$ cat src/rtl/decode_fault_req_if.sv
// Bus bundle between fetch, decode fault register, next decode stage and exception manager.
// Optional fault counters are present when CORE_DECODE_FAULT_CNT_EN is defined.
interface decode_fault_req_if;
    logic        iFLUSH;
    logic        iPREV_VALID;
    logic [31:0] iPREV_PC;
    logic [31:0] iPREV_INST;
    logic        iPREV_IRQ40;
    logic        iPREV_IRQ41;
    logic        iPREV_IRQ42;
    logic        oPREV_LOCK;
    logic        oNEXT_VALID;
    logic [31:0] oNEXT_PC;
    logic [31:0] oNEXT_INST;
    logic        iNEXT_LOCK;
    logic        oEXCEPT_REQ;
    logic [6:0]  oEXCEPT_NUM;
    logic [31:0] oEXCEPT_PC;
    logic        iEXCEPT_ACK;
`ifdef CORE_DECODE_FAULT_CNT_EN
    logic [7:0]  oFAULT_CNT40;
    logic [7:0]  oFAULT_CNT41;
    logic [7:0]  oFAULT_CNT42;
`endif

    // Environment side: drives the i* signals, observes the o* signals.
    modport master (
        output iFLUSH, iPREV_VALID, iPREV_PC, iPREV_INST,
        output iPREV_IRQ40, iPREV_IRQ41, iPREV_IRQ42, iNEXT_LOCK, iEXCEPT_ACK,
        input  oPREV_LOCK, oNEXT_VALID, oNEXT_PC, oNEXT_INST,
        input  oEXCEPT_REQ, oEXCEPT_NUM, oEXCEPT_PC
`ifdef CORE_DECODE_FAULT_CNT_EN
        , input oFAULT_CNT40, oFAULT_CNT41, oFAULT_CNT42
`endif
    );

    modport slave (
        input  iFLUSH, iPREV_VALID, iPREV_PC, iPREV_INST,
        input  iPREV_IRQ40, iPREV_IRQ41, iPREV_IRQ42, iNEXT_LOCK, iEXCEPT_ACK,
        output oPREV_LOCK, oNEXT_VALID, oNEXT_PC, oNEXT_INST,
        output oEXCEPT_REQ, oEXCEPT_NUM, oEXCEPT_PC
`ifdef CORE_DECODE_FAULT_CNT_EN
        , output oFAULT_CNT40, oFAULT_CNT41, oFAULT_CNT42
`endif
    );
endinterface

$ cat src/rtl/decode_fault_req.sv
// Decode-stage fault request register: forwards clean instructions, turns a faulting one into
// a held exception request and locks upstream until flush. Macro CORE_DECODE_FAULT_CNT_EN adds fault counters.
module decode_fault_req (
    input  logic              iCLOCK,
    input  logic              iRESET,
    decode_fault_req_if.slave bus
);

    typedef enum logic [1:0] {
        IDLE       = 2'd0,
        REQ        = 2'd1,
        WAIT_FLUSH = 2'd2
    } state_t;

    state_t      state;
    state_t      state_n;
    logic        fault;
    logic        accept;
    logic        fault_accept;
    logic        clean_accept;
    logic [6:0]  cause;

    assign fault           = bus.iPREV_IRQ40 || bus.iPREV_IRQ41 || bus.iPREV_IRQ42;
    assign bus.oPREV_LOCK  = bus.iNEXT_LOCK || (state != IDLE);
    assign accept          = bus.iPREV_VALID && !bus.oPREV_LOCK;
    // A flush discards whatever is presented in the same cycle.
    assign fault_accept    = accept && fault && !bus.iFLUSH;
    assign clean_accept    = accept && !fault && !bus.iFLUSH;
    assign bus.oEXCEPT_REQ = (state == REQ);

    always_comb begin
        if (bus.iPREV_IRQ40)      cause = 7'd40;
        else if (bus.iPREV_IRQ41) cause = 7'd41;
        else                      cause = 7'd42;
    end

    // NOTE: sequential state uses non-blocking assignments so every register samples pre-edge values.
    always_ff @(posedge iCLOCK or posedge iRESET) begin
        if (iRESET) state <= IDLE;
        else        state <= state_n;
    end

    // NOTE: state_n gets its default first so no path leaves it unassigned (no latch).
    always_comb begin
        state_n = state;
        if (bus.iFLUSH) begin
            state_n = IDLE;
        end else begin
            unique case (state)
                IDLE:       if (fault_accept)    state_n = REQ;
                REQ:        if (bus.iEXCEPT_ACK) state_n = WAIT_FLUSH;
                WAIT_FLUSH: state_n = WAIT_FLUSH;
                default:    state_n = IDLE;
            endcase
        end
    end

    // Forward path; the PC/instruction registers keep their contents across a flush.
    always_ff @(posedge iCLOCK or posedge iRESET) begin
        if (iRESET) begin
            bus.oNEXT_VALID <= 1'b0;
            bus.oNEXT_PC    <= 32'd0;
            bus.oNEXT_INST  <= 32'd0;
        end else if (bus.iFLUSH) begin
            bus.oNEXT_VALID <= 1'b0;
        end else if (clean_accept) begin
            bus.oNEXT_VALID <= 1'b1;
            bus.oNEXT_PC    <= bus.iPREV_PC;
            bus.oNEXT_INST  <= bus.iPREV_INST;
        end else if (!bus.iNEXT_LOCK) begin
            bus.oNEXT_VALID <= 1'b0;
        end
    end

    always_ff @(posedge iCLOCK or posedge iRESET) begin
        if (iRESET) begin
            bus.oEXCEPT_NUM <= 7'd0;
            bus.oEXCEPT_PC  <= 32'd0;
        end else if (fault_accept) begin
            bus.oEXCEPT_NUM <= cause;
            bus.oEXCEPT_PC  <= bus.iPREV_PC;
        end
    end

`ifdef CORE_DECODE_FAULT_CNT_EN
    // Saturating per-cause counters; only iRESET clears them.
    always_ff @(posedge iCLOCK or posedge iRESET) begin
        if (iRESET) begin
            bus.oFAULT_CNT40 <= 8'd0;
            bus.oFAULT_CNT41 <= 8'd0;
            bus.oFAULT_CNT42 <= 8'd0;
        end else if (fault_accept) begin
            if (cause == 7'd40 && bus.oFAULT_CNT40 != 8'hFF) bus.oFAULT_CNT40 <= bus.oFAULT_CNT40 + 8'd1;
            if (cause == 7'd41 && bus.oFAULT_CNT41 != 8'hFF) bus.oFAULT_CNT41 <= bus.oFAULT_CNT41 + 8'd1;
            if (cause == 7'd42 && bus.oFAULT_CNT42 != 8'hFF) bus.oFAULT_CNT42 <= bus.oFAULT_CNT42 + 8'd1;
        end
    end
`endif

endmodule
$ cat src/flat_wrapper.sv
// flat-port wrapper written by rule: the top's interface ports become plain ports
module decode_fault_req_flat 
  (iCLOCK, iRESET, bus_iFLUSH, bus_iPREV_VALID, bus_iPREV_PC, bus_iPREV_INST, bus_iPREV_IRQ40, bus_iPREV_IRQ41, bus_iPREV_IRQ42, bus_iNEXT_LOCK, bus_iEXCEPT_ACK, bus_oPREV_LOCK, bus_oNEXT_VALID, bus_oNEXT_PC, bus_oNEXT_INST, bus_oEXCEPT_REQ, bus_oEXCEPT_NUM, bus_oEXCEPT_PC);
  decode_fault_req_if bus_i ();
  input  logic iCLOCK;
  input  logic iRESET;
  input wire logic [$bits(bus_i.iFLUSH)-1:0] bus_iFLUSH;
  input wire logic [$bits(bus_i.iPREV_VALID)-1:0] bus_iPREV_VALID;
  input wire logic [$bits(bus_i.iPREV_PC)-1:0] bus_iPREV_PC;
  input wire logic [$bits(bus_i.iPREV_INST)-1:0] bus_iPREV_INST;
  input wire logic [$bits(bus_i.iPREV_IRQ40)-1:0] bus_iPREV_IRQ40;
  input wire logic [$bits(bus_i.iPREV_IRQ41)-1:0] bus_iPREV_IRQ41;
  input wire logic [$bits(bus_i.iPREV_IRQ42)-1:0] bus_iPREV_IRQ42;
  input wire logic [$bits(bus_i.iNEXT_LOCK)-1:0] bus_iNEXT_LOCK;
  input wire logic [$bits(bus_i.iEXCEPT_ACK)-1:0] bus_iEXCEPT_ACK;
  output wire logic [$bits(bus_i.oPREV_LOCK)-1:0] bus_oPREV_LOCK;
  output wire logic [$bits(bus_i.oNEXT_VALID)-1:0] bus_oNEXT_VALID;
  output wire logic [$bits(bus_i.oNEXT_PC)-1:0] bus_oNEXT_PC;
  output wire logic [$bits(bus_i.oNEXT_INST)-1:0] bus_oNEXT_INST;
  output wire logic [$bits(bus_i.oEXCEPT_REQ)-1:0] bus_oEXCEPT_REQ;
  output wire logic [$bits(bus_i.oEXCEPT_NUM)-1:0] bus_oEXCEPT_NUM;
  output wire logic [$bits(bus_i.oEXCEPT_PC)-1:0] bus_oEXCEPT_PC;
  assign bus_i.iFLUSH = bus_iFLUSH;
  assign bus_i.iPREV_VALID = bus_iPREV_VALID;
  assign bus_i.iPREV_PC = bus_iPREV_PC;
  assign bus_i.iPREV_INST = bus_iPREV_INST;
  assign bus_i.iPREV_IRQ40 = bus_iPREV_IRQ40;
  assign bus_i.iPREV_IRQ41 = bus_iPREV_IRQ41;
  assign bus_i.iPREV_IRQ42 = bus_iPREV_IRQ42;
  assign bus_i.iNEXT_LOCK = bus_iNEXT_LOCK;
  assign bus_i.iEXCEPT_ACK = bus_iEXCEPT_ACK;
  assign bus_oPREV_LOCK = bus_i.oPREV_LOCK;
  assign bus_oNEXT_VALID = bus_i.oNEXT_VALID;
  assign bus_oNEXT_PC = bus_i.oNEXT_PC;
  assign bus_oNEXT_INST = bus_i.oNEXT_INST;
  assign bus_oEXCEPT_REQ = bus_i.oEXCEPT_REQ;
  assign bus_oEXCEPT_NUM = bus_i.oEXCEPT_NUM;
  assign bus_oEXCEPT_PC = bus_i.oEXCEPT_PC;
  decode_fault_req u_core (.iCLOCK(iCLOCK), .iRESET(iRESET), .bus(bus_i));
endmodule
$ cat config.mk
export PLATFORM = asap7
export DESIGN_NAME = decode_fault_req_flat
export DESIGN_NICKNAME = d
export VERILOG_FILES = /design/src/rtl/decode_fault_req_if.sv /design/src/rtl/decode_fault_req.sv /design/src/flat_wrapper.sv
export SDC_FILE = /design/constraint.sdc
export NUM_CORES = 1
export LEC_CHECK = 0
export ABC_AREA = 1
export BUFFER_PORTS_ARGS = -buffer_cell BUFx4_ASAP7_75t_R
export CAP_MARGIN = 20
export CORE_MARGIN = 1
export CORE_UTILIZATION = 40
export CORNER = TC
export CTS_CLUSTER_SIZE = 25
export DETAILED_ROUTE_END_ITERATION = 6
export SETUP_SLACK_MARGIN = 20.0
export SLEW_MARGIN = 10
export SYNTH_ARGS = -nofsm -noshare
export SYNTH_HDL_FRONTEND = slang
export SYNTH_SLANG_ARGS = --single-unit
$ cat constraint.sdc
# times in ps, capacitances in fF
create_clock -name iCLOCK -period 310 [get_ports iCLOCK]
set_input_delay 15.5 -clock iCLOCK [delete_from_list [all_inputs] [get_ports iCLOCK]]
set_output_delay 15.5 -clock iCLOCK [all_outputs]
set_load 5 [all_outputs]
==> summary.txt, run 1 <==
SYNTH
------------------------------------------------------------------------------------
Commonest cells in the netlist                                          NOR2x2_ASAP7_75t_R (109), DFFASRHQNx1_ASAP7_75t_R (102), INVx1_ASAP7_75t_R (78)
Library cell with the largest summed area after synthesis               DFFASRHQNx1_ASAP7_75t_R
Mapped Avg Cell Area                                                      0.157 um^2
Cells after synthesis                                                            560
Synth area leaders                                                      DFFASRHQNx1_ASAP7_75t_R (44%), NOR2x2_ASAP7_75t_R (18%), OAI21x1_ASAP7_75t_R (9.0%)
Yosys reg bits                                                                   102
Area of the mapped netlist                                                 87.7 um^2
Most instantiated library cell after synthesis                          NOR2x2_ASAP7_75t_R
Top FF cell, synth                                                      DFFASRHQNx1_ASAP7_75t_R
Count of distinct cell types in the synthesized netlist                           26
Post-synth top area share                                                      44.1%
Proportion of synthesized chip area in sequential cells                        44.1%
YS warnings                                                                        1
Share of synthesized flip-flops with an asynchronous set or reset               100%

PLACEMENT
------------------------------------------------------------------------------------
PortBufs                                                                         175
Cell count after placement                                                       926
Post-place instance area                                                    110 um^2
Post-placement setup slack                                                   38.5 ps
Sum of net half-perimeters after detailed placement                          1350 um
Weighted congestion at the end of routability-driven global placement          0.530

CLOCK NETWORK
------------------------------------------------------------------------------------
CTS H-tree lvls                                                                    3
Clock-pin transition on the worst setup and hold timing paths                  31 ps
CTS tree                                                                       built
Inserted Clock Buffers                                                             9
Root Buffer Master                                                      BUFx4_ASAP7_75t_R
Insertion delay of the later-clocked pin in the worst-skew pair                65 ps
Clk buf depth                                                                      2
Clock net sink count                                                             102

GLOBAL ROUTING
------------------------------------------------------------------------------------
Sum of overflow across all layers after global routing                             0
Global-route wire length before repair                                       3010 um
Vias in the first global route                                                 6,310
Pin count of the biggest net entering global routing                              65
Global-route usage over all layers                                             8.24%

WORST SETUP PATH
------------------------------------------------------------------------------------
Buffers & Inverters on Critical Path                                               1
Setup Crit Path Kind                                                      reg -> reg
Launch point of the critical path                                       u_core.state[1]
Largest stage delay on the critical path                                       73 ps
Setup slack on the worst flop-to-flop path                                     29 ps
Slowest CP cell                                                         DFFASRHQNx1_ASAP7_75t_R
Worst reg2reg startpoint                                                u_core.state[1]
Cells along the critical path                                           NAND2x2, NOR3x2, NAND3x2, BUFx24, NOR2x2, NOR2x2
CP max FO                                                                         43
Sort of element at the end of the critical path                             register
Crit path top cell by count                                             NOR2x2_ASAP7_75t_R
Critical Path RT                                                              360 ps
Startpoint types                                                            register
Worst reg-to-reg path cell count                                                   6
Top delay family on crit path                                           simple AND/OR/NAND/NOR gates
Worst reg2reg endpoint                                                  u_core.bus.oNEXT_PC[21]
Data arrival time of the critical path                                        331 ps

ROUTING
------------------------------------------------------------------------------------
Routed len/inst                                                              1.70 um
Count of unresolved DRC violations after routing                                   0
Vias post-DR                                                                   6,129
Number of nets still failing antenna checks after routing                          0
Initial drt markers                                                              149
Final wirelength                                                             1840 um
Vias per std cell                                                               5.67
Pre-antenna DRT Iters                                                              3

LAYOUT
------------------------------------------------------------------------------------
Final standard cell count with taps included and fillers excluded              1,081
Relative area change from synthesis to final layout                            38.5%
Layout net count                                                               1,043
Fraction of layout instances using a drive strength above 1                    54.5%
N_diodes                                                                           0
Final std cell area, no fill                                                122 um^2

FLOORPLAN
------------------------------------------------------------------------------------
Horiz. Die Dim                                                               16.8 um
Area of the placeable core                                                  215 um^2
Initial standard-cell utilization of the core                                  40.8%
Boundary Pins                                                                    179
Die span in y                                                                16.8 um
Placement row count                                                               54
Area enclosed by the die boundary                                           283 um^2

TIMING
------------------------------------------------------------------------------------
Fmax                                                                        3560 MHz
Final worst-path cycle share                                                   90.6%
Final min period                                                              281 ps
Max-slew violation count                                                           0
# setup viols final                                                                0
Final Skew                                                                   3.97 ps
Final worst-path setup slack                                                 29.1 ps
Worst Tran Pin Value                                                          163 ps
Final Hold Viols                                                                   1
Max-slew headroom at the worst pin                                             49.1%
Setup repair after global routing missed its margin                               no
Final setup TNS                                                                 0 ps
Worst Hold Margin                                                          -0.391 ps

FLOW RUN
------------------------------------------------------------------------------------
Max-cap viol count                                                                 0

POWER AND IR DROP
------------------------------------------------------------------------------------
Leakage power figure                                                         87.1 nW
Max VDD drop                                                                 4.00 mV
Power density over cell area                                            12,200 nW/um^2

WORST HOLD PATH
------------------------------------------------------------------------------------
Type of the worst min-delay path                                         in -> async

OUTCOME
------------------------------------------------------------------------------------
Violations in the final reports                                          hold timing
Outcome                                                                 finished, violations left

==> sequential cells by signal, indices dropped and copies added, names as in the netlist <==
name	cells
u_core.bus.oNEXT_INST	32
u_core.state	2
u_core.bus.oNEXT_PC	32
u_core.bus.oEXCEPT_PC	32
u_core.bus.oEXCEPT_NUM	3
u_core.bus.oNEXT_VALID	1
==> layout make-up <==
class,count,area [um^2]
Clock buffer,11,1.20
Clock inverter,3,0.248
Fill cell,1122,93.4
Inverter,141,7.73
Multi-Input combinational cell,280,35.8
Sequential cell,102,38.7
Tap cell,108,3.15
Tie cell,105,4.59
Timing Repair Buffer,331,30.1
==> repair_timing <==
item | in CTS | in global routing
hold buffers | 139 | 1
setup buffers | 0 | 1
setup endpoints to repair | 0 | 19
hold endpoints to repair | 131 | 1
resized for setup | 0 | 2
==> layer usage <==
| layer | part of all wire, % | vias to the layer above | wire (um) | GRT usage (%) |
|---|---|---|---|---|
| M6 | 0 | 0 | 0 | 0 |
| M3 | 51 | 336 | 945 | 17.6 |
| M2 | 35 | 3332 | 648 | 16.8 |
| M4 | 9.1 | 104 | 168 | 3.31 |
| M7 | 0 | - | 0 | 0 |
| M5 | 4.3 | 0 | 79 | 2.45 |
| M1 | - | 2357 | - | - |
==> per-stage QoR <==
step	hold WS, ps	power (mW)	util [%]
floorplan	19.8	1.03	-
global placement	46.0	1.26	51.0
detailed placement	47.0	1.27	51.0
CTS	0.0239	1.49	56.4
global route	1.51	1.53	56.5
finish	-0.391	1.48	56.5
==> kinds of logic (layout without fill, tap and decap cells) <==
kind of cell	count (synthesis)	in the layout	share of synthesized area, %
buf+inv	176	486	15.2
compound gates	135	135	17.9
simple gates	145	145	22.7
flops	102	102	44.1
other cells	2	105	0.0997
==> worst register-to-register path: stages, from the launching register on <==
cell and delay, ps:
DFFASRHQNx1_ASAP7_75t_R 73, NAND2x2_ASAP7_75t_R 28, NOR3x2_ASAP7_75t_R 25, NAND3x2_ASAP7_75t_R 24
BUFx24_ASAP7_75t_R 33, NOR2x2_ASAP7_75t_R 70, NOR2x2_ASAP7_75t_R 13
==> placed cells by master (no fill, tap or decap), types with 3 or more instances in the layout <==
cell                     instances
BUFx4_ASAP7_75t_R              184
BUFx2_ASAP7_75t_R              141
NOR2x2_ASAP7_75t_R             110
DFFASRHQNx1_ASAP7_75t_R        102
TIEHIx1_ASAP7_75t_R            102
INVx1_ASAP7_75t_R               77
OAI21x1_ASAP7_75t_R             68
AOI21x1_ASAP7_75t_R             66
INVx3_ASAP7_75t_R               44
INVx2_ASAP7_75t_R               21
NOR2x1_ASAP7_75t_R              20
BUFx3_ASAP7_75t_R               10
BUFx6f_ASAP7_75t_R               5
NAND2x2_ASAP7_75t_R              3
TIELOx1_ASAP7_75t_R              3
==> worst max path at each step <==
stage | to | slack (ps) | cells after the start
2_1_floorplan | u_core.bus.oEXCEPT_NUM[0] | 24 | 1
3_3_place_gp | u_core.bus.oNEXT_INST[8] | 45 | 6
3_5_place_dp | u_core.bus.oNEXT_INST[15] | 38 | 6
4_1_cts | u_core.bus.oNEXT_INST[15] | 35 | 6
5_1_grt | u_core.bus.oNEXT_PC[21] | 20 | 6
6_report | u_core.bus.oNEXT_PC[21] | 29 | 6
==> where the power goes <==
part	internal (mW)	total, mW	switching, mW
combinational	0.319	0.766	0.447
sequential	0.462	0.514	0.0516
clock	0.0738	0.200	0.126
total	0.855	1.48	0.625
No activity file was read; power rests on OpenSTA's default activity.
==> run 2: changes to the inputs <==
CORE_UTILIZATION = 55   (was 40)
PLACE_DENSITY = 0.83   (was not set)
==> run 2 against run 1 <==
Effect of this change: the flow now finishes without violations; register-to-register slack lost 5 ps; design area about the same; via count increased by 2.3%; first-iteration DRC count is 53% lower; clock skew shrank 0.94 ps; clock power rose by 11%; core utilization increased by 21 points; critical endpoint is now u_core.bus.oNEXT_INST[7]; fmax shrank 1.6%; power grew 1.8%; clock-buffer cell count is 3 higher; non-clock buffer count down 2.
==> summary.txt, run 2 (synthesis results as in run 1) <==
OUTCOME
------------------------------------------------------------------------------------
Outcome                                                                    completed

TIMING
------------------------------------------------------------------------------------
Max-slew violation count                                                           0   unchanged
Fmax                                                                        3500 MHz   -1.6%
Final setup TNS                                                                 0 ps   unchanged
Worst Tran Pin Value                                                          153 ps   -10.1 ps
Max-slew headroom at the worst pin                                             52.3%   +3.2 points
Final min period                                                              286 ps   +4.66 ps
# setup viols final                                                                0   unchanged
Final worst-path setup slack                                                 24.4 ps   -4.66 ps
Worst Hold Margin                                                            6.06 ps   +6.45 ps
Final Skew                                                                   3.03 ps   -0.944 ps
Final worst-path cycle share                                                   92.1%   +1.5 points
Final Hold Viols                                                                   0   -1
Setup repair after global routing missed its margin                               no

CLOCK NETWORK
------------------------------------------------------------------------------------
CTS H-tree lvls                                                                    3   unchanged
Root Buffer Master                                                      BUFx4_ASAP7_75t_R
Clk buf depth                                                                      2   unchanged
Clock-pin transition on the worst setup and hold timing paths                  30 ps   about the same
Inserted Clock Buffers                                                             9   unchanged
Insertion delay of the later-clocked pin in the worst-skew pair                65 ps   about the same
Clock net sink count                                                             102   unchanged
CTS tree                                                                       built

POWER AND IR DROP
------------------------------------------------------------------------------------
Power density over cell area                                            12,400 nW/um^2   +1.8%
Switching pwr                                                                 629 uW   +0.59%
Proportion of power drawn by flip-flops and latches                            34.2%   -0.5 points
Switch share                                                                   41.8%   -0.49 points
Max VDD drop                                                                 3.62 mV   -9.3%
Relative contribution of the clock network to total power                      14.7%   +1.2 points
Proportion of power drawn by combinational gates                               51.1%   -0.7 points
Leakage power figure                                                         88.3 nW   +1.4%
Pwr Total                                                                    1.51 mW   +1.8%
Internal                                                                      877 uW   +2.6%

LAYOUT
------------------------------------------------------------------------------------
Final standard cell count with taps included and fillers excluded              1,065   -1.5%
Relative area change from synthesis to final layout                            38.4%   about the same
N_diodes                                                                           0   unchanged
Fin util                                                                       77.7%   +21 points
Final std cell area, no fill                                                121 um^2   about the same
Fraction of layout instances using a drive strength above 1                    54.5%   unchanged
Leading registers by flop count                                         u_core.bus.oEXCEPT_PC x32, u_core.bus.oNEXT_INST x32, u_core.bus.oNEXT_PC x32
Leading cell type in the layout, fill and taps excluded                 BUFx4_ASAP7_75t_R
Top library cells by usage in the layout, fill and taps aside           BUFx4_ASAP7_75t_R (185), BUFx2_ASAP7_75t_R (142), NOR2x2_ASAP7_75t_R (111)
Layout net count                                                               1,041   -0.19%

ROUTING
------------------------------------------------------------------------------------
Number of nets still failing antenna checks after routing                          0   unchanged
Pre-antenna DRT Iters                                                              4   +1
Vias post-DR                                                                   6,270   +2.3%
Count of unresolved DRC violations after routing                                   0   unchanged
Initial drt markers                                                               70   -53%
Final wirelength                                                             1870 um   +1.3%
Routed len/inst                                                              1.75 um   +2.8%
Vias per std cell                                                               5.89   +3.8%

PLACEMENT
------------------------------------------------------------------------------------
PortBufs                                                                         175   unchanged
Post-placement setup slack                                                   40.6 ps   +2.14 ps
Sum of net half-perimeters after detailed placement                          1290 um   -4.3%
Weighted congestion at the end of routability-driven global placement          0.558   +5.3%
Cell count after placement                                                       907   -2.1%
Post-place instance area                                                    109 um^2   -0.61%

FLOORPLAN
------------------------------------------------------------------------------------
Area enclosed by the die boundary                                           214 um^2   -24%
Horiz. Die Dim                                                               14.6 um   -13%
Initial standard-cell utilization of the core                                  56.1%   +15 points
Boundary Pins                                                                    179   unchanged
Die span in y                                                                14.6 um   -13%
Placement row count                                                               46   -15%
Area of the placeable core                                                  156 um^2   -27%

WORST HOLD PATH
------------------------------------------------------------------------------------
Type of the worst min-delay path                                           in -> reg
Start point of the worst hold path                                      bus_iPREV_INST[3]
Hold Crit Endpoint                                                      u_core.bus.oNEXT_INST[3]
Worst hold stages                                                                  5

FLOW RUN
------------------------------------------------------------------------------------
Max-cap viol count                                                                 0   unchanged

GLOBAL ROUTING
------------------------------------------------------------------------------------
Pin count of the biggest net entering global routing                              65   unchanged
Sum of overflow across all layers after global routing                             0   unchanged
Vias in the first global route                                                 6,366   +0.89%
Global-route usage over all layers                                             11.0%   +2.7 points
Global-route wire length before repair                                       3000 um   -0.50%

WORST SETUP PATH
------------------------------------------------------------------------------------
Sort of element at the end of the critical path                             register
Data arrival time of the critical path                                        335 ps   +5 ps
Worst reg-to-reg path cell count                                                   6   unchanged
CP max FO                                                                         25   -42%
Worst reg2reg startpoint                                                u_core.state[1]
Largest stage delay on the critical path                                       74 ps   about the same
Setup slack on the worst flop-to-flop path                                     24 ps   -5 ps
Top delay family on crit path                                           simple AND/OR/NAND/NOR gates
Slowest CP cell                                                         DFFASRHQNx1_ASAP7_75t_R
Critical Path RT                                                              360 ps   about the same
Worst reg2reg endpoint                                                  u_core.bus.oNEXT_INST[7]
Cells along the critical path                                           NAND2x2, NOR3x2, NAND3x1, BUFx24, NOR2x1, NOR2x2
Setup Crit Path Kind                                                      reg -> reg
Buffers & Inverters on Critical Path                                               1   unchanged
Startpoint types                                                            register

run 2: cell types whose count changed in the layout (fill, tap and decap cells not counted), sizes merged:
cell	previous run	this run
INV	144	143
BUF	342	343
run 2: layout make-up:
class | instances | area [um^2]
inverter | 141 | 7.73
clock buffer | 14 | 1.62
fill | 666 | 34.8
sequential | 102 | 38.7
clock inverter | 2 | 0.160
timing repair buffer | 329 | 30.2
tie | 105 | 4.59
tap | 92 | 2.68
multi-input combinational | 280 | 35.8
run 2: how the worst max path moves through the flow:
| stage | from | slack (ps) | endpoint | cells past startpoint |
|---|---|---|---|---|
| 3_3_place_gp | u_core.state[1] | 49 | u_core.bus.oNEXT_INST[10] | 6 |
| 4_1_cts | u_core.state[1] | 34 | u_core.bus.oEXCEPT_NUM[0] | 7 |
| 3_5_place_dp | u_core.state[1] | 41 | u_core.bus.oNEXT_INST[7] | 6 |
| 6_report | u_core.state[1] | 24 | u_core.bus.oNEXT_INST[7] | 6 |
| 5_1_grt | u_core.state[1] | 22 | u_core.bus.oNEXT_INST[7] | 6 |
| 2_1_floorplan | iRESET | 24 | u_core.bus.oEXCEPT_NUM[0] | 1 |
run 2: power by group through the flow:
stage	Sequential [mW]	Clock [mW]	Combinational (mW)
2_1_floorplan	0.524	0	0.510
3_3_place_gp	0.525	0	0.730
3_5_place_dp	0.526	0	0.740
4_1_cts	0.516	0.224	0.771
5_1_grt	0.520	0.236	0.800
6_report	0.515	0.222	0.770
run 2: what timing repair did:
action / 4_1_cts / 5_1_grt
endpoints found under the setup margin: 0 / 20
resized for setup: 0 / 3
hold buffers: 138 / 2
hold endpoints to repair: 140 / 2
setup buffers: 0 / 1
run 2: per-layer routing:
layer  vias to the layer above  global-route usage, %  wire (um)
M5                           0                   4.19        105
M3                         404                   24.7       1000
M1                        2356                      -          -
M2                        3390                   20.7        566
M6                           0                      0          0
M7                           -                      0          0
M4                         120                   3.69        191
run 2: worst reg2reg max path, delay by kind of cell, from the launching register on:
kind	cells	stage delay [ps]
and+or+nand+nor	5	152
DFF	1	74
buffers and inverters	1	45
==> run 3: changes to the inputs <==
CAP_MARGIN = not set   (was 20)
HOLD_SLACK_MARGIN = 10.0   (was not set)
==> run 3 against run 2 <==
Effect of this change: clock-buffer cell count is the same; highest routed layer unchanged; register-to-register slack lost 17 ps; critical endpoint is now u_core.bus.oNEXT_INST[8]; non-clock buffer count grew 99; global-route usage grew 0.53 points; combinational power grew 3.2%; critical path type unchanged; flip-flop and latch count is the same; fmax shrank 5.6%; clock skew shrank 0.41 ps; clock power is essentially flat; first-iteration DRC count grew 39%; power grew 1.7%.
==> summary.txt, run 3 (synthesis results as in run 1) <==
OUTCOME
------------------------------------------------------------------------------------
Outcome                                                                    completed

TIMING
------------------------------------------------------------------------------------
# setup viols final                                                                0   unchanged
Max-slew headroom at the worst pin                                             49.6%   -2.7 points
Final worst-path setup slack                                                 7.50 ps   -16.9 ps
Final setup TNS                                                                 0 ps   unchanged
Final min period                                                              302 ps   +16.9 ps
Final Hold Viols                                                                   0   unchanged
Fmax                                                                        3310 MHz   -5.6%
Final Skew                                                                   2.62 ps   -0.408 ps
Worst Hold Margin                                                            8.29 ps   +2.23 ps
Max-slew violation count                                                           0   unchanged
Worst Tran Pin Value                                                          161 ps   +8.58 ps
Final worst-path cycle share                                                   97.6%   +5.5 points
Setup repair after global routing missed its margin                              yes

CLOCK NETWORK
------------------------------------------------------------------------------------
Clk buf depth                                                                      2   unchanged
Clock net sink count                                                             102   unchanged
CTS tree                                                                       built
Inserted Clock Buffers                                                             9   unchanged
Root Buffer Master                                                      BUFx4_ASAP7_75t_R
Insertion delay of the later-clocked pin in the worst-skew pair                64 ps   about the same
CTS H-tree lvls                                                                    3   unchanged
Clock-pin transition on the worst setup and hold timing paths                  29 ps   about the same

PLACEMENT
------------------------------------------------------------------------------------
PortBufs                                                                         175   unchanged
Cell count after placement                                                       907   unchanged
Sum of net half-perimeters after detailed placement                          1290 um   unchanged
Post-placement setup slack                                                   40.6 ps   unchanged
Weighted congestion at the end of routability-driven global placement          0.558   unchanged
Post-place instance area                                                    109 um^2   unchanged

WORST SETUP PATH
------------------------------------------------------------------------------------
Sort of element at the end of the critical path                             register
Setup Crit Path Kind                                                      reg -> reg
CP max FO                                                                         54   +120%
Worst reg2reg startpoint                                                u_core.state[1]
Startpoint types                                                            register
Worst reg-to-reg path cell count                                                   8   +2
Worst reg2reg endpoint                                                  u_core.bus.oNEXT_INST[8]
Setup slack on the worst flop-to-flop path                                      8 ps   -17 ps
Data arrival time of the critical path                                        367 ps   +31 ps
Critical Path RT                                                              374 ps   +14 ps

POWER AND IR DROP
------------------------------------------------------------------------------------
Switch share                                                                   41.8%   +0.056 points
Max VDD drop                                                                 3.19 mV   -12%
Leakage power figure                                                         99.0 nW   +12%
Pwr Total                                                                    1.53 mW   +1.7%
Switching pwr                                                                 641 uW   +1.9%
Internal                                                                      892 uW   +1.6%
Proportion of power drawn by flip-flops and latches                            33.7%   -0.5 points
Proportion of power drawn by combinational gates                               51.8%   +0.7 points
Power density over cell area                                            11,900 nW/um^2   -4.4%
Relative contribution of the clock network to total power                      14.5%   -0.2 points

ROUTING
------------------------------------------------------------------------------------
Initial drt markers                                                               97   +39%
Count of unresolved DRC violations after routing                                   0   unchanged
Vias per std cell                                                               5.80   -1.4%
Final wirelength                                                             2070 um   +11%
Pre-antenna DRT Iters                                                              4   unchanged
Number of nets still failing antenna checks after routing                          0   unchanged
Routed len/inst                                                              1.78 um   +1.4%
Vias post-DR                                                                   6,756   +7.8%

LAYOUT
------------------------------------------------------------------------------------
Leading registers by flop count                                         u_core.bus.oEXCEPT_PC x32, u_core.bus.oNEXT_INST x32, u_core.bus.oNEXT_PC x32
Fillers                                                                          577   -13%
Leading cell type in the layout, fill and taps excluded                 BUFx2_ASAP7_75t_R
Top library cells by usage in the layout, fill and taps aside           BUFx2_ASAP7_75t_R (238), BUFx4_ASAP7_75t_R (184), NOR2x2_ASAP7_75t_R (118)
N_diodes                                                                           0   unchanged
Fin util                                                                       82.7%   +5.0 points
Layout net count                                                               1,140   +9.5%
Fraction of layout instances using a drive strength above 1                    59.4%   +5.0 points
Final standard cell count with taps included and fillers excluded              1,164   +9.3%
Relative area change from synthesis to final layout                            47.4%
Final std cell area, no fill                                                129 um^2   +6.5%

FLOORPLAN
------------------------------------------------------------------------------------
Area of the placeable core                                                  156 um^2   unchanged
Initial standard-cell utilization of the core                                  56.1%   unchanged
Placement row count                                                               46   unchanged
Die span in y                                                                14.6 um   unchanged
Boundary Pins                                                                    179   unchanged
Area enclosed by the die boundary                                           214 um^2   unchanged
Horiz. Die Dim                                                               14.6 um   unchanged

GLOBAL ROUTING
------------------------------------------------------------------------------------
Pin count of the biggest net entering global routing                              65   unchanged
Global-route usage over all layers                                             11.5%   +0.53 points
Global-route wire length before repair                                       3150 um   +5.1%
Vias in the first global route                                                 6,720   +5.6%
Sum of overflow across all layers after global routing                             0   unchanged

FLOW RUN
------------------------------------------------------------------------------------
Max-cap viol count                                                                 0   unchanged

WORST HOLD PATH
------------------------------------------------------------------------------------
Type of the worst min-delay path                                         in -> async

run 3: changes by cell type in the layout (fill, tap and decap cells not counted), sizes merged:
cell  delta
BUF     +99
run 3: power groups by stage:
stage | combinational [mW] | sequential [mW] | clock (mW)
after floorplan | 0.510 | 0.524 | 0
after global placement | 0.730 | 0.525 | 0
after detailed placement | 0.740 | 0.526 | 0
after CTS | 0.778 | 0.516 | 0.224
after global routing | 0.825 | 0.521 | 0.234
final | 0.795 | 0.516 | 0.222
run 3: area by class of cell:
cell class	count	area (um^2)	share of cell area, %
timing repair buffer	428	37.5	29.0
sequential	102	38.7	29.9
multi-input combinational	280	36.3	28.1
clock inverter	2	0.160	0.124
tap	92	2.68	2.07
tie	105	4.59	3.55
clock buffer	14	1.62	1.25
inverter	141	7.73	5.98
run 3: worst max-delay path by stage:
stage,start,to,slack [ps],cells after the start
after global routing,u_core.state[1],u_core.bus.oNEXT_INST[8],10,8
after detailed placement,u_core.state[1],u_core.bus.oNEXT_INST[7],41,6
final,u_core.state[1],u_core.bus.oNEXT_INST[8],8,8
after CTS,u_core.state[1],u_core.bus.oNEXT_INST[16],24,7
after global placement,u_core.state[1],u_core.bus.oNEXT_INST[10],49,6
after floorplan,iRESET,u_core.bus.oEXCEPT_NUM[0],24,1
run 3: critical path, cell delays in order (launching register included):
cell                     delay [ps]
DFFASRHQNx1_ASAP7_75t_R          74
BUFx3_ASAP7_75t_R                27
BUFx3_ASAP7_75t_R                22
NAND3x2_ASAP7_75t_R              20
NOR3x2_ASAP7_75t_R               18
BUFx10_ASAP7_75t_R               35
AOI21x1_ASAP7_75t_R              36
NOR2x2_ASAP7_75t_R               17
BUFx2_ASAP7_75t_R                21
run 3: layer usage:
layer | wire, um | track usage (%)
M2 | 609 | 21.8
M3 | 1140 | 25.7
M7 | 0 | 0
M4 | 205 | 3.78
M6 | 0 | 0
M5 | 113 | 4.64
run 3: repair_timing:
item,in CTS,in global routing
hold buffers,186,51
setup endpoints to repair,0,25
endpoints found under the hold margin,141,66
gates resized for setup,0,13
setup buffers,0,3
